[src/rtl/matrix_pkg.sv]
`default_nettype none
// ----------------------------------------------------------------------------
// matrix_pkg : shared sizes, op codes and sequencer states for matrix_op_ctrl
// Rev 1.0
// ----------------------------------------------------------------------------
package matrix_pkg;
    localparam int DATA_W    = 16;
    localparam int MAX_DIM   = 5;
    localparam int NUM_SLOTS = 3;
    localparam int DIM_W     = 3;
    localparam int SLOT_W    = 2;

    localparam logic [1:0] OP_ADD       = 2'b00;
    localparam logic [1:0] OP_SUB       = 2'b01;
    localparam logic [1:0] OP_TRANSPOSE = 2'b10;
    localparam logic [1:0] OP_SCALE     = 2'b11;

    typedef enum logic [3:0] {
        ST_IDLE, ST_DIM_A, ST_DIM_B, ST_CHECK, ST_RD_A,
        ST_RD_B, ST_WR, ST_DIM_WR, ST_DONE, ST_ERR
    } state_t;
endpackage
`default_nettype wire

[src/rtl/matrix_op_ctrl_idx.sv]
`default_nettype none
// ----------------------------------------------------------------------------
// matrix_idx_counter : row-major element walker over an m x n matrix
// Rev 1.0
// ----------------------------------------------------------------------------
module matrix_idx_counter
    import matrix_pkg::*;
(
    input  logic             clk,
    input  logic             rst_n,
    input  logic             clear,
    input  logic             advance,
    input  logic [DIM_W-1:0] m,
    input  logic [DIM_W-1:0] n,
    output logic [DIM_W-1:0] row,
    output logic [DIM_W-1:0] col,
    output logic             last
);
    localparam logic [DIM_W-1:0] ONE = 1;

    logic [DIM_W-1:0] row_q, row_d;
    logic [DIM_W-1:0] col_q, col_d;

    always_comb begin
        row_d = row_q;
        col_d = col_q;
        if (clear) begin
            row_d = '0;
            col_d = '0;
        end else if (advance) begin
            if (col_q == n - ONE) begin
                col_d = '0;
                row_d = row_q + ONE;
            end else begin
                col_d = col_q + ONE;
            end
        end
    end

    always_ff @(posedge clk or negedge rst_n) begin
        if (!rst_n) begin
            row_q <= '0;
            col_q <= '0;
        end else begin
            row_q <= row_d;
            col_q <= col_d;
        end
    end

    assign row  = row_q;
    assign col  = col_q;
    assign last = (row_q == m - ONE) && (col_q == n - ONE);
endmodule
`default_nettype wire

[src/rtl/matrix_op_ctrl.sv]
`default_nettype none
// ----------------------------------------------------------------------------
// matrix_op_ctrl : runs one whole-matrix add/sub/transpose/scale over the store
// Rev 1.0
// ----------------------------------------------------------------------------
module matrix_op_ctrl
    import matrix_pkg::*;
#(
    parameter int DATA_W    = matrix_pkg::DATA_W,
    parameter int MAX_DIM   = matrix_pkg::MAX_DIM,
    parameter int NUM_SLOTS = matrix_pkg::NUM_SLOTS
) (
    input  logic              clk,
    input  logic              rst_n,
    input  logic              start,
    input  logic [1:0]        op,
    input  logic [1:0]        src_a,
    input  logic [1:0]        src_b,
    input  logic [1:0]        dst,
    input  logic [DATA_W-1:0] scalar,
    output logic              busy,
    output logic              done,
    output logic              err,
    output logic [1:0]        mem_rd_slot,
    output logic [2:0]        mem_rd_row,
    output logic [2:0]        mem_rd_col,
    input  logic [DATA_W-1:0] mem_rd_data,
    input  logic [2:0]        mem_cur_m,
    input  logic [2:0]        mem_cur_n,
    output logic [1:0]        mem_wr_slot,
    output logic [2:0]        mem_wr_row,
    output logic [2:0]        mem_wr_col,
    output logic [DATA_W-1:0] mem_wr_data,
    output logic              mem_wr_we,
    output logic [2:0]        mem_res_m,
    output logic [2:0]        mem_res_n,
    output logic              mem_dim_we
);
    state_t            state_q, state_d;
    logic [1:0]        op_q, op_d, src_a_q, src_a_d, src_b_q, src_b_d, dst_q, dst_d;
    logic [DATA_W-1:0] scalar_q, scalar_d, opa_q, opa_d;
    logic [2:0]        ma_q, ma_d, na_q, na_d, mb_q, mb_d, nb_q, nb_d;
    logic              busy_q, busy_d, done_q, done_d, err_q, err_d;
    logic [1:0]        rd_slot_q, rd_slot_d, wr_slot_q, wr_slot_d;
    logic [2:0]        wr_row_q, wr_row_d, wr_col_q, wr_col_d;
    logic [DATA_W-1:0] wr_data_q, wr_data_d;
    logic              wr_we_q, wr_we_d, dim_we_q, dim_we_d;
    logic [2:0]        res_m_q, res_m_d, res_n_q, res_n_d;

    logic              cnt_clear, cnt_advance, cnt_last;
    logic [2:0]        cnt_row, cnt_col;
    logic              is_addsub, is_tr, cmd_bad;
    logic [DATA_W-1:0] a_val, b_val, wr_val;

    matrix_idx_counter u_idx (
        .clk     (clk),
        .rst_n   (rst_n),
        .clear   (cnt_clear),
        .advance (cnt_advance),
        .m       (ma_q),
        .n       (na_q),
        .row     (cnt_row),
        .col     (cnt_col),
        .last    (cnt_last)
    );

    assign cnt_clear   = (state_q == ST_IDLE) || (state_q == ST_CHECK);
    assign cnt_advance = (state_q == ST_WR) && !cnt_last;
    assign is_addsub   = (op_q == OP_ADD) || (op_q == OP_SUB);
    assign is_tr       = (op_q == OP_TRANSPOSE);

    assign cmd_bad = (int'(src_a_q) >= NUM_SLOTS) || (int'(dst_q) >= NUM_SLOTS)
                  || (is_addsub && (int'(src_b_q) >= NUM_SLOTS))
                  || (ma_q == 3'd0) || (int'(ma_q) > MAX_DIM)
                  || (na_q == 3'd0) || (int'(na_q) > MAX_DIM)
                  || (is_addsub && ((ma_q != mb_q) || (na_q != nb_q)))
                  || (is_tr && (dst_q == src_a_q));

    // Outputs are registered, so the element value is formed from the operand
    // being read in the cycle that hands over to WR.
    always_comb begin
        a_val = (state_q == ST_RD_A) ? mem_rd_data : opa_q;
        b_val = mem_rd_data;
        case (op_q)
            OP_ADD:       wr_val = a_val + b_val;
            OP_SUB:       wr_val = a_val - b_val;
            OP_TRANSPOSE: wr_val = a_val;
            default:      wr_val = a_val * scalar_q;
        endcase
    end

    always_comb begin
        state_d  = state_q;
        op_d     = op_q;
        src_a_d  = src_a_q;
        src_b_d  = src_b_q;
        dst_d    = dst_q;
        scalar_d = scalar_q;
        opa_d    = opa_q;
        ma_d     = ma_q;
        na_d     = na_q;
        mb_d     = mb_q;
        nb_d     = nb_q;
        case (state_q)
            ST_IDLE: if (start) begin
                op_d     = op;
                src_a_d  = src_a;
                src_b_d  = src_b;
                dst_d    = dst;
                scalar_d = scalar;
                state_d  = ST_DIM_A;
            end
            ST_DIM_A: begin
                ma_d    = mem_cur_m;
                na_d    = mem_cur_n;
                state_d = ST_DIM_B;
            end
            ST_DIM_B: begin
                mb_d    = mem_cur_m;
                nb_d    = mem_cur_n;
                state_d = ST_CHECK;
            end
            ST_CHECK: state_d = cmd_bad ? ST_ERR : ST_RD_A;
            ST_RD_A: begin
                opa_d   = mem_rd_data;
                state_d = is_addsub ? ST_RD_B : ST_WR;
            end
            ST_RD_B:   state_d = ST_WR;
            ST_WR:     state_d = cnt_last ? ST_DIM_WR : ST_RD_A;
            ST_DIM_WR: state_d = ST_DONE;
            ST_DONE:   state_d = ST_IDLE;
            ST_ERR:    state_d = ST_IDLE;
            default:   state_d = ST_IDLE;
        endcase

        busy_d    = (state_d != ST_IDLE);
        done_d    = (state_d == ST_DONE);
        err_d     = (state_d == ST_ERR);
        wr_we_d   = (state_d == ST_WR);
        dim_we_d  = (state_d == ST_DIM_WR);
        rd_slot_d = ((state_d == ST_DIM_B) || (state_d == ST_RD_B)) ? src_b_d : src_a_d;
        wr_slot_d = wr_slot_q;
        wr_row_d  = wr_row_q;
        wr_col_d  = wr_col_q;
        wr_data_d = wr_data_q;
        res_m_d   = res_m_q;
        res_n_d   = res_n_q;
        if (state_d == ST_WR) begin
            wr_slot_d = dst_q;
            wr_row_d  = is_tr ? cnt_col : cnt_row;
            wr_col_d  = is_tr ? cnt_row : cnt_col;
            wr_data_d = wr_val;
        end
        if (state_d == ST_DIM_WR) begin
            wr_slot_d = dst_q;
            res_m_d   = is_tr ? na_q : ma_q;
            res_n_d   = is_tr ? ma_q : na_q;
        end
    end

    always_ff @(posedge clk or negedge rst_n) begin
        if (!rst_n) begin
            state_q   <= ST_IDLE;
            op_q      <= '0;
            src_a_q   <= '0;
            src_b_q   <= '0;
            dst_q     <= '0;
            scalar_q  <= '0;
            opa_q     <= '0;
            ma_q      <= '0;
            na_q      <= '0;
            mb_q      <= '0;
            nb_q      <= '0;
            busy_q    <= 1'b0;
            done_q    <= 1'b0;
            err_q     <= 1'b0;
            rd_slot_q <= '0;
            wr_slot_q <= '0;
            wr_row_q  <= '0;
            wr_col_q  <= '0;
            wr_data_q <= '0;
            wr_we_q   <= 1'b0;
            dim_we_q  <= 1'b0;
            res_m_q   <= '0;
            res_n_q   <= '0;
        end else begin
            state_q   <= state_d;
            op_q      <= op_d;
            src_a_q   <= src_a_d;
            src_b_q   <= src_b_d;
            dst_q     <= dst_d;
            scalar_q  <= scalar_d;
            opa_q     <= opa_d;
            ma_q      <= ma_d;
            na_q      <= na_d;
            mb_q      <= mb_d;
            nb_q      <= nb_d;
            busy_q    <= busy_d;
            done_q    <= done_d;
            err_q     <= err_d;
            rd_slot_q <= rd_slot_d;
            wr_slot_q <= wr_slot_d;
            wr_row_q  <= wr_row_d;
            wr_col_q  <= wr_col_d;
            wr_data_q <= wr_data_d;
            wr_we_q   <= wr_we_d;
            dim_we_q  <= dim_we_d;
            res_m_q   <= res_m_d;
            res_n_q   <= res_n_d;
        end
    end

    assign busy        = busy_q;
    assign done        = done_q;
    assign err         = err_q;
    assign mem_rd_slot = rd_slot_q;
    assign mem_rd_row  = cnt_row;
    assign mem_rd_col  = cnt_col;
    assign mem_wr_slot = wr_slot_q;
    assign mem_wr_row  = wr_row_q;
    assign mem_wr_col  = wr_col_q;
    assign mem_wr_data = wr_data_q;
    assign mem_wr_we   = wr_we_q;
    assign mem_res_m   = res_m_q;
    assign mem_res_n   = res_n_q;
    assign mem_dim_we  = dim_we_q;
endmodule
`default_nettype wire

[config.mk]
export PLATFORM = asap7
export DESIGN_NAME = matrix_op_ctrl
export DESIGN_NICKNAME = d
export VERILOG_FILES = /design/src/rtl/matrix_pkg.sv /design/src/rtl/matrix_op_ctrl_idx.sv /design/src/rtl/matrix_op_ctrl.sv
export SDC_FILE = /design/constraint.sdc
export NUM_CORES = 1
export LEC_CHECK = 0
export BUFFER_PORTS_ARGS = -buffer_cell BUFx2_ASAP7_75t_R
export CAP_MARGIN = 25
export CORE_MARGIN = 1.5
export CORE_UTILIZATION = 43
export CORNER = BC
export DETAILED_ROUTE_END_ITERATION = 7
export SYNTH_ARGS = -nofsm -noshare
export SYNTH_HDL_FRONTEND = slang
export SYNTH_SLANG_ARGS = --single-unit
[constraint.sdc]
# times in ps, capacitances in fF
create_clock -name clk -period 760 [get_ports clk]
set_input_delay 0 -clock clk [delete_from_list [all_inputs] [get_ports clk]]
set_output_delay 0 -clock clk [all_outputs]
set_load 5 [all_outputs]
Yosys cells after proc, flatten, opt, wreduce, memory -nomap -nowiden
Cells that the tools add are included.
{ "word_totals": {"reg_bits": 99, "inputBits": 49, "output_inout_bits": 43, "elab_cells": 109} }
{ "classes": {"n_addsub": 6, "n_mul": 1, "order_cmp": 5, "n_eq_ne": 20, "n_mux": 24, "n_reduce_logical": 28} }
{ "ops": {"columns": ["cell", "count"], "rows": [
  ["$pmux 16 s3", 1],
  ["$pmux 4 s8", 1],
  ["$mux 3", 10],
  ["$eq 4x3->1 const B", 7],
  ["$mux 2", 9],
  ["$add 16x16->16", 1],
  ["$mul 16x16->16", 1],
  ["$mux 16", 1],
  ["$sub 16x16->16", 1],
  ["$eq 4x2->1 const B", 3],
  ["$logic_or 1x1->1", 12],
  ["$eq 4x4->1 const B", 2],
  ["$mux 4", 2],
  ["$add 3x1->3 const B", 2],
  ["$eq 3x3->1", 2],
  ["$ge 2x2->1 const B", 3],
  ["$gt 3x3->1 const B", 2],
  ["$logic_not 3->1", 2],
  ["$ne 3x3->1", 2],
  ["$reduce_bool 2->1", 3],
  ["$sub 3x1->3 const B", 2],
  ["$logic_and 1x1->1", 5],
  ["$eq 4x1->1 const B", 1],
  ["$logic_not 4->1", 1],
  ["7 further kinds", 8]
]} }

Depth between registers and ports, before layout
Gate-level depths: netlist of run 1.
{ "logic_depth": {"word_depth": 15, "depth_mapped": 30} }

Modules after synthesis
A second synthesis of run 1 with hierarchy kept.
{ "unflattened": {"hier_cells": 1193, "hier_area_um2": 151.442} }
{ "by_module_without_submodules": {"columns": ["module", "instances", "cells_each", "area_per_inst_um2"], "rows": [
  ["matrix_op_ctrl", 1, 1134, 144.240],
  ["matrix_idx_counter", 1, 59, 7.203]
]} }

Worst setup path after synthesis of run 1
OpenSTA, ideal clock, no wires.
{ "synth_path": {"kind": "reg-to-reg", "startpoint": "register state_q[0]", "endpoint": "register wr_data_q[14], in the netlist mem_wr_data[14]", "setup_ps": 14.6, "arrival_ps": 710.2, "setup_slack_ps": 35.2, "stages_incl_launch_ff": 29, "n_path_buf": 3, "period_less_slack_ps": 724.8, "path_cell_list": "DFFASRHQNx1 -> NAND2x2 -> OR3x2 -> BUFx2 -> NOR2x1 -> AO21x1 -> BUFx2 -> BUFx2 -> NOR2x1 -> FAx1 -> INVx1 -> FAx1 -> OR3x1 -> INVx1 -> FAx1 -> XOR2x2 -> FAx1 -> INVx1 -> FAx1 -> MAJx2 -> MAJx2 -> MAJx2 -> MAJx2 -> MAJx2 -> MAJx2 -> XNOR2x2 -> OA211x2 -> AO21x1 -> OA21x2"} }
{ "synth_between": {"elab_chain_cells": 4, "elab_cells_between_ends": 16, "classes_between": "2 x add/sub; 1 x mul; 8 x eq/ne; 4 x mux; 1 x reduce/logical"} }
{ "synth_lines": {"columns": ["item", "line_no", "text"], "rows": [
  ["from (decl)", "matrix_op_ctrl.sv:39", "state_t state_q, state_d;"],
  ["from (signal assigned)", "matrix_op_ctrl.sv:187", "state_q <= state_d;"],
  ["$eq 4x3->1", "matrix_op_ctrl.sv:82, matrix_op_ctrl.sv:104", null],
  ["$mux 16", null, null],
  ["$mul 16x16->16, or another cell as far along", "matrix_op_ctrl.sv:88", "default: wr_val = a_val * scalar_q;"],
  ["$pmux 16 s3", "matrix_op_ctrl.sv:84", "case (op_q)"],
  ["to (signal assigned)", "matrix_op_ctrl.sv:205", "wr_data_q <= wr_data_d;"],
  ["to (decl)", "matrix_op_ctrl.sv:46", "logic [DATA_W-1:0] wr_data_q, wr_data_d;"]
]} }
Several ways; a longest one is shown, not always the timed one.
A chain may end at the register's enable or synchronous reset.

Worst setup path in the final report of run 1
{ "layout_path": {"startpoint": "register state_q[0]", "endpoint": "register wr_data_q[15], in the netlist mem_wr_data[15]"} }
Same word-level chain as after synthesis.

==> qor.yml, run 1 <==
sta:
  final-hold-violation-count: 0
  setup_viol: 0
  tightest_slew_ps: 176
  maxSlewHeadroom_pct: 44.9
  rsz0062_at_grt: "no"
  fin_crit_ps: 729
  tns_ps: 0
  fin_crit_sh_pct: 95.9
  skew_ps: 4.76
  drv_slew: 0
  fmax_ghz: 1.37
global_route:
  grtUsageTotal_pct: 9.66
  grt_pass1_vias: 10000
  grt_pass1_wl_um: 5540
  grt_max_degree: 62
  globalRouteOverflowTotal: 0
outcome:
  status: "finished clean"
die:
  core.rowCount: 67
  start_util_pct: 44.0
  die_x_um: 21.5
  core_sq_um: 333
  dieHeight_um: 21.5
  io_pins: 92
  die_area_sq_um: 461
drt:
  drt_iter0_markers: 204
  vias: 10800
  drc: 0
  first_pass_iters: 4
  wl_per_cell_um: 2.33
  detail-route-antenna-nets: 0
  drt_wl_total_um: 3630
  viasPerCell: 6.89
setup_path:
  reg2reg_to: "mem_wr_data[15]$_DFFE_PN0P_"
  critPathTopFamily: "adder cells"
  crit_buf_inv: 1
  r2r_cells: 22
  path_max_fanout: 15
  crit_arrival_ps: 767
  cp.required_ps: 798
  reg2reg_slack_ps: 31
  crit_slowest_cell: "FAx1"
  worstPathCellList: "NAND2x2 > OR3x2 > AO21x1 > OR2x2 > FAx1 > FAx1 > XOR2x2 > XOR2x2 > FAx1 > INVx1 > FAx1 > NAND2x1 > AOI221x1 > OA22x2 > MAJx2 > MAJx2 > MAJx2 > MAJx2 > XNOR2x2 > OA211x2 > AOI211x1 > AOI21x1"
  cp_slowest_stage_delay_ps: 78
  path_class: "reg -> reg"
  critPathCaptureType: "flip-flop"
  reg2reg_from: "state_q[0]$_DFF_PN0_"
  start_kind: "flip-flop"
flow_run:
  maxCapViolations: 0
finish:
  ff_latch_area_sq_um: 37.5
  antenna_cells: 0
  area.growth.synth_to_final_pct: 15.3
  layout.nets: 1553
  fillers: 1812
  multi_input_area_sq_um: 95.1
  drive_gt1_share_pct: 41.6
placed_design:
  gp_congestion: 0.575
  dpl.hpwl_um: 2760
  port_buffers: 91
clock_network:
  h-tree-depth: 3
  cts_max_path_buffers: 2
  cts_sinks: 99
  cts_made_buffers: 9
  clkTransAtPathRegs_ps: 23
  clockRootBuffer: "BUFx4"
  cts_setup_buffers: 0
  clock_latency_ps: 53
  tritoncts: "built"
logic_synthesis:
  seq_area_frac_synth_pct: 25.6
  synth.most_common_cell: "INVx1"
  synth_area_leaders: "DFFASRHQNx1, FAx1, XNOR2x2, NOR2x1, AO21x1"
  synth-seq-cells: 99
  synth_flop_cell: "DFFASRHQNx1"
  synth_cell_type_count: 50
  syn_area_per_cell_sq_um: 0.129
  synth_top_area_share_pct: 25.6
  synthTopCellsByCount: "INVx1, NOR2x1, DFFASRHQNx1, AO21x1, XNOR2x2"
  ys_warn_count: 1
  synth_top_area_cell: "DFFASRHQNx1"
  post_synth_instance_area_sq_um: 147
  synthCells: 1140
  synth-async-reset-ratio_pct: 100
min_path:
  hold_path_depth: 4
  holdCritStartpoint: "mem_rd_data[15]"
  hold_path.class: "in -> reg"
  holdPathEnd: "opa_q[15]$_DFF_PN0_"
==> worst reg2reg max path: cells and delay by family (launching register included) <==
family,cells,stage delay [ps]
xor gates and xnor gates,3,82
AOI/OAI and AO/OA,6,139
and+or+nand+nor,4,125
adders and majority gates,8,292
DFF,1,62
buffers and inverters,1,14
==> cell families (layout without fill, tap and decap cells) <==
logic type	count (synthesis)	count (layout)	share of synthesized area (%)
simple gates	330	330	20.3
other cells	1	99	0.0298
compound gates	208	208	16.3
flops	99	99	25.6
fa+ha+maj	106	106	13.6
buf+inv	262	451	9.55
xor+xnor	134	134	14.7
==> placed cells by master, fill, tap and decap left out, types with 4 or more instances in the layout <==
| master | count |
|---|---|
| AND2x2 | 46 |
| AND3x1 | 15 |
| AND4x1 | 18 |
| AO211x2 | 10 |
| AO21x1 | 93 |
| AO221x1 | 8 |
| AO22x1 | 5 |
| AOI21x1 | 7 |
| AOI22x1 | 4 |
| BUFx2 | 221 |
| BUFx3 | 17 |
| BUFx4 | 9 |
| DFFASRHQNx1 | 99 |
| FAx1 | 82 |
| INVx1 | 186 |
| INVx2 | 10 |
| INVx3 | 5 |
| MAJx2 | 24 |
| NAND2x1 | 37 |
| NOR2x1 | 122 |
| OA211x2 | 19 |
| OA21x2 | 33 |
| OA22x2 | 5 |
| OA31x2 | 5 |
| OAI21x1 | 6 |
| OR2x2 | 39 |
| OR3x1 | 31 |
| OR4x1 | 9 |
| TIEHIx1 | 99 |
| XNOR2x1 | 4 |
| XNOR2x2 | 93 |
| XOR2x2 | 37 |
==> layer usage <==
layer / vias up / GRT usage, % / wire length [um]
M7: - / 0 / 0
M6: 0 / 0 / 0
M5: 0 / 2.40 / 115
M4: 74 / 2.76 / 392
M3: 646 / 18.7 / 1720
M2: 6139 / 23.4 / 1410
M1: 3895 / - / -
==> sequential cells by signal, indices dropped and copies added, names as in the netlist, 4 cells and up <==
signal / cells
state_q: 4
opa_q: 16
mem_wr_data: 16
scalar_q: 16
==> repair_timing <==
action                    CTS  global route
resized for setup           0             0
hold endpoints to repair   78             5
hold buffers              127             1
==> final cells by class <==
type | count | area share [%]
Clock buffer | 11 | 0.629
Clock inverter | 5 | 0.379
Inverter | 198 | 5.24
Multi-Input combinational cell | 778 | 56.2
Sequential cell | 99 | 22.2
Tap cell | 134 | 2.31
Tie cell | 99 | 2.56
Timing Repair Buffer | 237 | 10.5
==> stage by stage <==
step / cell area, sq um / utilization (%) / hold slack, ps / worst slack [ps] / std cells
2_1_floorplan: 151 / - / -16.9 / 35.2 / 1238
3_3_place_gp: 158 / 47.4 / 14.7 / 43.7 / 1416
6_report: 169 / 50.8 / 3.23 / 31.2 / 1561
3_5_place_dp: 158 / 47.4 / 14.9 / 37.8 / 1416
5_1_grt: 169 / 50.8 / 0.538 / 5.79 / 1561
4_1_cts: 169 / 50.7 / 0.182 / 34.2 / 1559
==> how the worst max path moves through the flow <==
stage,from,end,slack [ps],cells after the start
CTS,state_q[0]$_DFF_PN0_,mem_wr_data[15]$_DFFE_PN0P_,34,22
floorplan,state_q[0]$_DFF_PN0_,mem_wr_data[14]$_DFFE_PN0P_,35,28
global route,state_q[2]$_DFF_PN0_,mem_wr_data[15]$_DFFE_PN0P_,6,24
global placement,state_q[0]$_DFF_PN0_,mem_wr_data[15]$_DFFE_PN0P_,44,22
detailed placement,state_q[2]$_DFF_PN0_,mem_wr_data[14]$_DFFE_PN0P_,38,24
finish,state_q[0]$_DFF_PN0_,mem_wr_data[15]$_DFFE_PN0P_,31,22
Power of run 1 is left out: the tool's default activity adds up to more than one toggle a clock period on the data nets, which glitch-free logic cannot reach.
==> run 2, diff against run 1 <==
--- a/config.mk
+++ b/config.mk
@@ -7,7 +7,7 @@
 export LEC_CHECK = 0
 export BUFFER_PORTS_ARGS = -buffer_cell BUFx2_ASAP7_75t_R
 export CAP_MARGIN = 25
-export CORE_MARGIN = 1.5
+export CORE_MARGIN = 2
 export CORE_UTILIZATION = 43
 export CORNER = BC
 export DETAILED_ROUTE_END_ITERATION = 7
==> constraint.sdc (replaced) <==
# times in ps, capacitances in fF
create_clock -name clk -period 730 [get_ports clk]
set_input_delay 0 -clock clk [delete_from_list [all_inputs] [get_ports clk]]
set_output_delay 0 -clock clk [all_outputs]
set_load 5 [all_outputs]
==> qor.yml, run 2 (synthesis gave the netlist of run 1 again) <==
outcome:
  status: "finished clean"  # unchanged
global_route:
  m4_usage_pct: 2.19  # was 2.76%
  grt_pass1_wl_um: 5530  # was 5540 um
  grtUsagem2_pct: 21.4  # was 23.4%
  grt_pass1_vias: 9968  # was 10000
  grt_busiest_layer: "M2"  # unchanged
  grtUsageTotal_pct: 8.71  # was 9.66%
  grt_max_degree: 53  # was 62
  grtUsagem3_pct: 16.9  # was 18.7%
  globalRouteOverflowTotal: 0  # unchanged
placed_design:
  pre_cts_ws_ps: 16.9  # was 37.8 ps
  dpl.hpwl_um: 2790  # was 2760 um
  port_buffers: 91  # unchanged
  gp_congestion: 0.598  # was 0.575
die:
  core.rowCount: 67  # unchanged
  dieHeight_um: 22.5  # was 21.5 um
  die_area_sq_um: 505  # was 461 sq um
  io_pins: 92  # unchanged
  start_util_pct: 44.0  # unchanged
  core_sq_um: 333  # unchanged
  die_x_um: 22.5  # was 21.5 um
finish:
  mostFrequentLayoutCell: "BUFx2"  # unchanged
  layout.nets: 1577  # was 1553
  area.growth.synth_to_final_pct: 17.2  # was 15.3%
  drive_gt1_share_pct: 42.7  # was 41.6%
  multi_input_area_sq_um: 95.3  # was 95.1 sq um
  final_core_util_pct: 51.6  # was 50.8%
  fillers: 1799  # was 1812
  final_cell_mix: "BUFx2, INVx1, NOR2x1"  # unchanged
  ff_latch_area_sq_um: 37.5  # unchanged
  antenna_cells: 0  # unchanged
setup_path:
  path_class: "reg -> reg"  # unchanged
  path_max_fanout: 17  # was 15
  r2r_cells: 23  # was 22
  critPathCaptureType: "flip-flop"  # unchanged
  crit_arrival_ps: 754  # was 767 ps
  start_kind: "flip-flop"  # unchanged
  cp.required_ps: 769  # was 798 ps
sta:
  drv_slew: 0  # unchanged
  final-hold-violation-count: 0  # unchanged
  fin_ws_ps: 15.5  # was 31.2 ps
  tns_ps: 0  # unchanged
  maxSlewHeadroom_pct: 48.4  # was 44.9%
  fin_crit_ps: 714  # was 729 ps
  rsz0062_at_grt: "no"  # unchanged
  tightest_slew_ps: 165  # was 176 ps
  skew_ps: 4.75  # was 4.76 ps
  hold_slack_ps: 3.69  # was 3.23 ps
  setup_viol: 0  # unchanged
  fmax_ghz: 1.40  # was 1.37 GHz
  fin_crit_sh_pct: 97.9  # was 95.9%
clock_network:
  tritoncts: "built"  # unchanged
  clock_latency_ps: 54  # was 53 ps
  cts_made_buffers: 9  # unchanged
  cts_sinks: 99  # unchanged
  clkTransAtPathRegs_ps: 25  # was 23 ps
  h-tree-depth: 3  # unchanged
  cts_max_path_buffers: 2  # unchanged
  clockRootBuffer: "BUFx4"  # unchanged
drt:
  viasPerCell: 6.94  # was 6.89
  vias: 11000  # was 10800
  first_pass_iters: 4  # unchanged
  wl_per_cell_um: 2.29  # was 2.33 um
  drt_wl_total_um: 3640  # was 3630 um
  drt_iter0_markers: 251  # was 204
  detail-route-antenna-nets: 0  # unchanged
  drc: 0  # unchanged
min_path:
  hold_path.class: "in -> reg"  # unchanged
  hold_path_depth: 6  # was 4
flow_run:
  maxCapViolations: 0  # unchanged
[run 2: layout make-up]
class	instances	area share, %
tie cells	99	2.52
repair buffers	260	11.5
multi-input cells	779	55.4
flip-flops and latches	99	21.8
inverters	198	5.16
clock inverters	6	0.737
well taps	134	2.27
clock buffers	10	0.670
[run 2: metal layers]
metal	wire, um	share of wire [%]
M2	1400	39
M3	1740	48
M4	390	11
M5	105	2.9
M6	0	0
M7	0	0
[run 2: repair_timing]
action / 4_1_cts / 5_1_grt
endpoints found under the hold margin: 87 / 1
endpoints found under the setup margin: 0 / 2
hold buffers: 133 / 1
setup buffers: 0 / 10
gates resized for setup: 0 / 2
[run 2: through the flow]
stage,instance area (sq um),cells
2_1_floorplan,151,1238
3_3_place_gp,159,1423
3_5_place_dp,159,1423
4_1_cts,171,1572
5_1_grt,172,1585
6_report,172,1585
[run 2: worst max-delay path, cell delays in order (launching register included)]
cell and delay (ps):
DFFASRHQNx1 62, AND2x2 40, AND4x1 30, AO21x1 16, OR2x2 17, FAx1 59
FAx1 54, OR3x1 26, INVx1 13, FAx1 49, XOR2x2 32, FAx1 48
INVx1 19, FAx1 26, MAJx2 30, MAJx2 22, MAJx2 21, MAJx2 22
MAJx2 21, MAJx2 20, XNOR2x2 22, OA211x2 18, AO21x1 12, OA21x2 15
[run 2: final timing paths]
check	slack, ps	to	start
max in group asynchronous	657	scalar_q[0]$_DFFE_PN0P_	rst_n
hold reg to reg	40	mem_wr_data[15]$_DFFE_PN0P_	mem_wr_data[15]$_DFFE_PN0P_
setup / recovery	16	mem_wr_data[14]$_DFFE_PN0P_	state_q[0]$_DFF_PN0_
hold / removal	4	scalar_q[5]$_DFFE_PN0P_	scalar[5]
min in group asynchronous	14	mem_res_n[1]$_DFFE_PN0P_	rst_n
setup reg to reg	16	mem_wr_data[14]$_DFFE_PN0P_	state_q[0]$_DFF_PN0_
Power of run 2 is left out for the same reason.
==> run 3, diff against run 2 <==
--- a/config.mk
+++ b/config.mk
@@ -11,6 +11,7 @@
 export CORE_UTILIZATION = 43
 export CORNER = BC
 export DETAILED_ROUTE_END_ITERATION = 7
+export SETUP_SLACK_MARGIN = 50.0
 export SYNTH_ARGS = -nofsm -noshare
 export SYNTH_HDL_FRONTEND = slang
 export SYNTH_SLANG_ARGS = --single-unit
==> qor.yml, run 3 (synthesis gave the netlist of run 1 again) <==
outcome:
  status: "finished, violations left"  # was finished clean
  violations: "negative hold slack"
finish:
  fin_area_sq_um: 173  # was 172 sq um
  mostFrequentLayoutCell: "BUFx2"  # unchanged
  final_cell_mix: "BUFx2, INVx1, NOR2x1"  # unchanged
  final_core_util_pct: 52.1  # was 51.6%
  area.growth.synth_to_final_pct: 18.2  # was 17.2%
  layout.nets: 1591  # was 1577
  instances_no_fill: 1598  # was 1585
  drive_gt1_share_pct: 43.9  # was 42.7%
  antenna_cells: 0  # unchanged
drt:
  wl_m3_um: 1760  # was 1740 um
  vias: 11000  # about the same
  wl_per_cell_um: 2.32  # was 2.29 um
  wl_m2_um: 1470  # was 1400 um
  wl_m4_um: 390  # unchanged
  viasPerCell: 6.91  # was 6.94
  detail-route-antenna-nets: 0  # unchanged
  drc: 0  # unchanged
  drt_iter0_markers: 229  # was 251
  drt_wl_total_um: 3700  # was 3640 um
  first_pass_iters: 4  # unchanged
die:
  die_x_um: 22.5  # unchanged
  core_sq_um: 333  # unchanged
  start_util_pct: 44.0  # unchanged
  die_area_sq_um: 505  # unchanged
  core.rowCount: 67  # unchanged
  dieHeight_um: 22.5  # unchanged
  io_pins: 92  # unchanged
setup_path:
  r2r_cells: 25  # was 23
  start_kind: "flip-flop"  # unchanged
  path_max_fanout: 13  # was 17
  critPathCaptureType: "flip-flop"  # unchanged
  crit_arrival_ps: 723  # was 754 ps
  cp.required_ps: 770  # was 769 ps
  path_class: "reg -> reg"  # unchanged
clock_network:
  tritoncts: "built"  # unchanged
  cts_max_path_buffers: 2  # unchanged
  cts_made_buffers: 9  # unchanged
  clkTransAtPathRegs_ps: 24  # was 25 ps
  cts_sinks: 99  # unchanged
  h-tree-depth: 3  # unchanged
  clockRootBuffer: "BUFx4"  # unchanged
  clock_latency_ps: 55  # was 54 ps
sta:
  fin_crit_ps: 683  # was 714 ps
  rsz0062_at_grt: "yes"  # was no
  final-hold-violation-count: 1  # was 0
  tightest_slew_ps: 225  # was 165 ps
  tns_ps: 0  # unchanged
  fin_crit_sh_pct: 93.5  # was 97.9%
  setup_viol: 0  # unchanged
  maxSlewHeadroom_pct: 29.6  # was 48.4%
  hold_slack_ps: -1.13  # was 3.69 ps
  fmax_ghz: 1.47  # was 1.40 GHz
  skew_ps: 4.81  # was 4.75 ps
  drv_slew: 0  # unchanged
flow_run:
  maxCapViolations: 0  # unchanged
global_route:
  grt_pass1_vias: 9949  # was 9968
  grtUsageTotal_pct: 8.86  # was 8.71%
  globalRouteOverflowTotal: 0  # unchanged
  grt_max_degree: 63  # was 53
  grt_pass1_wl_um: 5610  # was 5530 um
placed_design:
  placed_area_sq_um: 158  # was 159 sq um
  port_buffers: 91  # unchanged
  gp_congestion: 0.610  # was 0.598
  dp.cells: 1418  # was 1423
  dpl.hpwl_um: 2850  # was 2790 um
min_path:
  hold_path.class: "in -> async"  # was in -> reg
==> run 3: changes by cell type in the layout (fill, tap and decap cells not counted), sizes merged <==
cell	change
BUF	+15
CKINVDC	-2
==> run 3: final timing paths <==
path                                       startpoint                          end  slack (ps)
hold reg to reg            mem_wr_data[3]$_DFFE_PN0P_   mem_wr_data[3]$_DFFE_PN0P_          41
setup reg to reg                 state_q[2]$_DFF_PN0_  mem_wr_data[14]$_DFFE_PN0P_          47
setup / recovery                 state_q[2]$_DFF_PN0_  mem_wr_data[14]$_DFFE_PN0P_          47
max in group asynchronous                       rst_n      scalar_q[5]$_DFFE_PN0P_         658
hold / removal                                  rst_n     mem_res_m[1]$_DFFE_PN0P_          -1
min in group clk                           scalar[12]     scalar_q[12]$_DFFE_PN0P_           3
==> run 3: area by class of cell <==
type,count,area [sq um]
inverters,198,8.95
repair buffers,274,21.3
tie cells,99,4.33
fillers,1814,160
clock buffers,11,1.27
well taps,134,3.91
flip-flops and latches,99,37.5
clock inverters,4,0.612
multi-input cells,779,95.6
==> run 3: layer usage <==
layer | share of wire (%) | track usage [%]
M4 | 11 | 2.65
M7 | 0 | 0
M2 | 40 | 21.7
M6 | 0 | 0
M5 | 2.2 | 1.58
M3 | 47 | 17.2
==> run 3: repair_timing <==
action | in CTS | in global routing
pin swaps | 17 | 29
endpoints found under the hold margin | 77 | 2
endpoints found under the setup margin | 3 | 2
setup buffers | 16 | 18
hold buffers | 128 | 1
cloned | 1 | 0
gates resized for setup | 10 | 12
==> run 3: metrics by stage <==
step                hold slack (ps)  setup WS [ps]
finish                        -1.13           47.5
global route                   1.09           28.2
CTS                           0.229           49.0
detailed placement             15.0           9.99
global placement               14.7           16.7
floorplan                     -16.9           50.5
==> run 3: critical path, cell delays in order (launching register included) <==
cell	delay, ps
DFFASRHQNx1	48
BUFx3	25
OR3x1	35
AO21x1	34
BUFx3	28
OR2x2	23
XNOR2x2	22
XNOR2x2	26
OR2x2	19
XOR2x2	26
XOR2x2	27
FAx1	48
FAx1	26
INVx1	14
FAx1	31
FAx1	30
MAJx2	30
MAJx2	22
MAJx2	21
MAJx2	22
MAJx2	20
MAJx2	19
XNOR2x2	21
OA211x2	18
AO21x1	12
OA21x2	15
Power of run 3 is left out for the same reason.
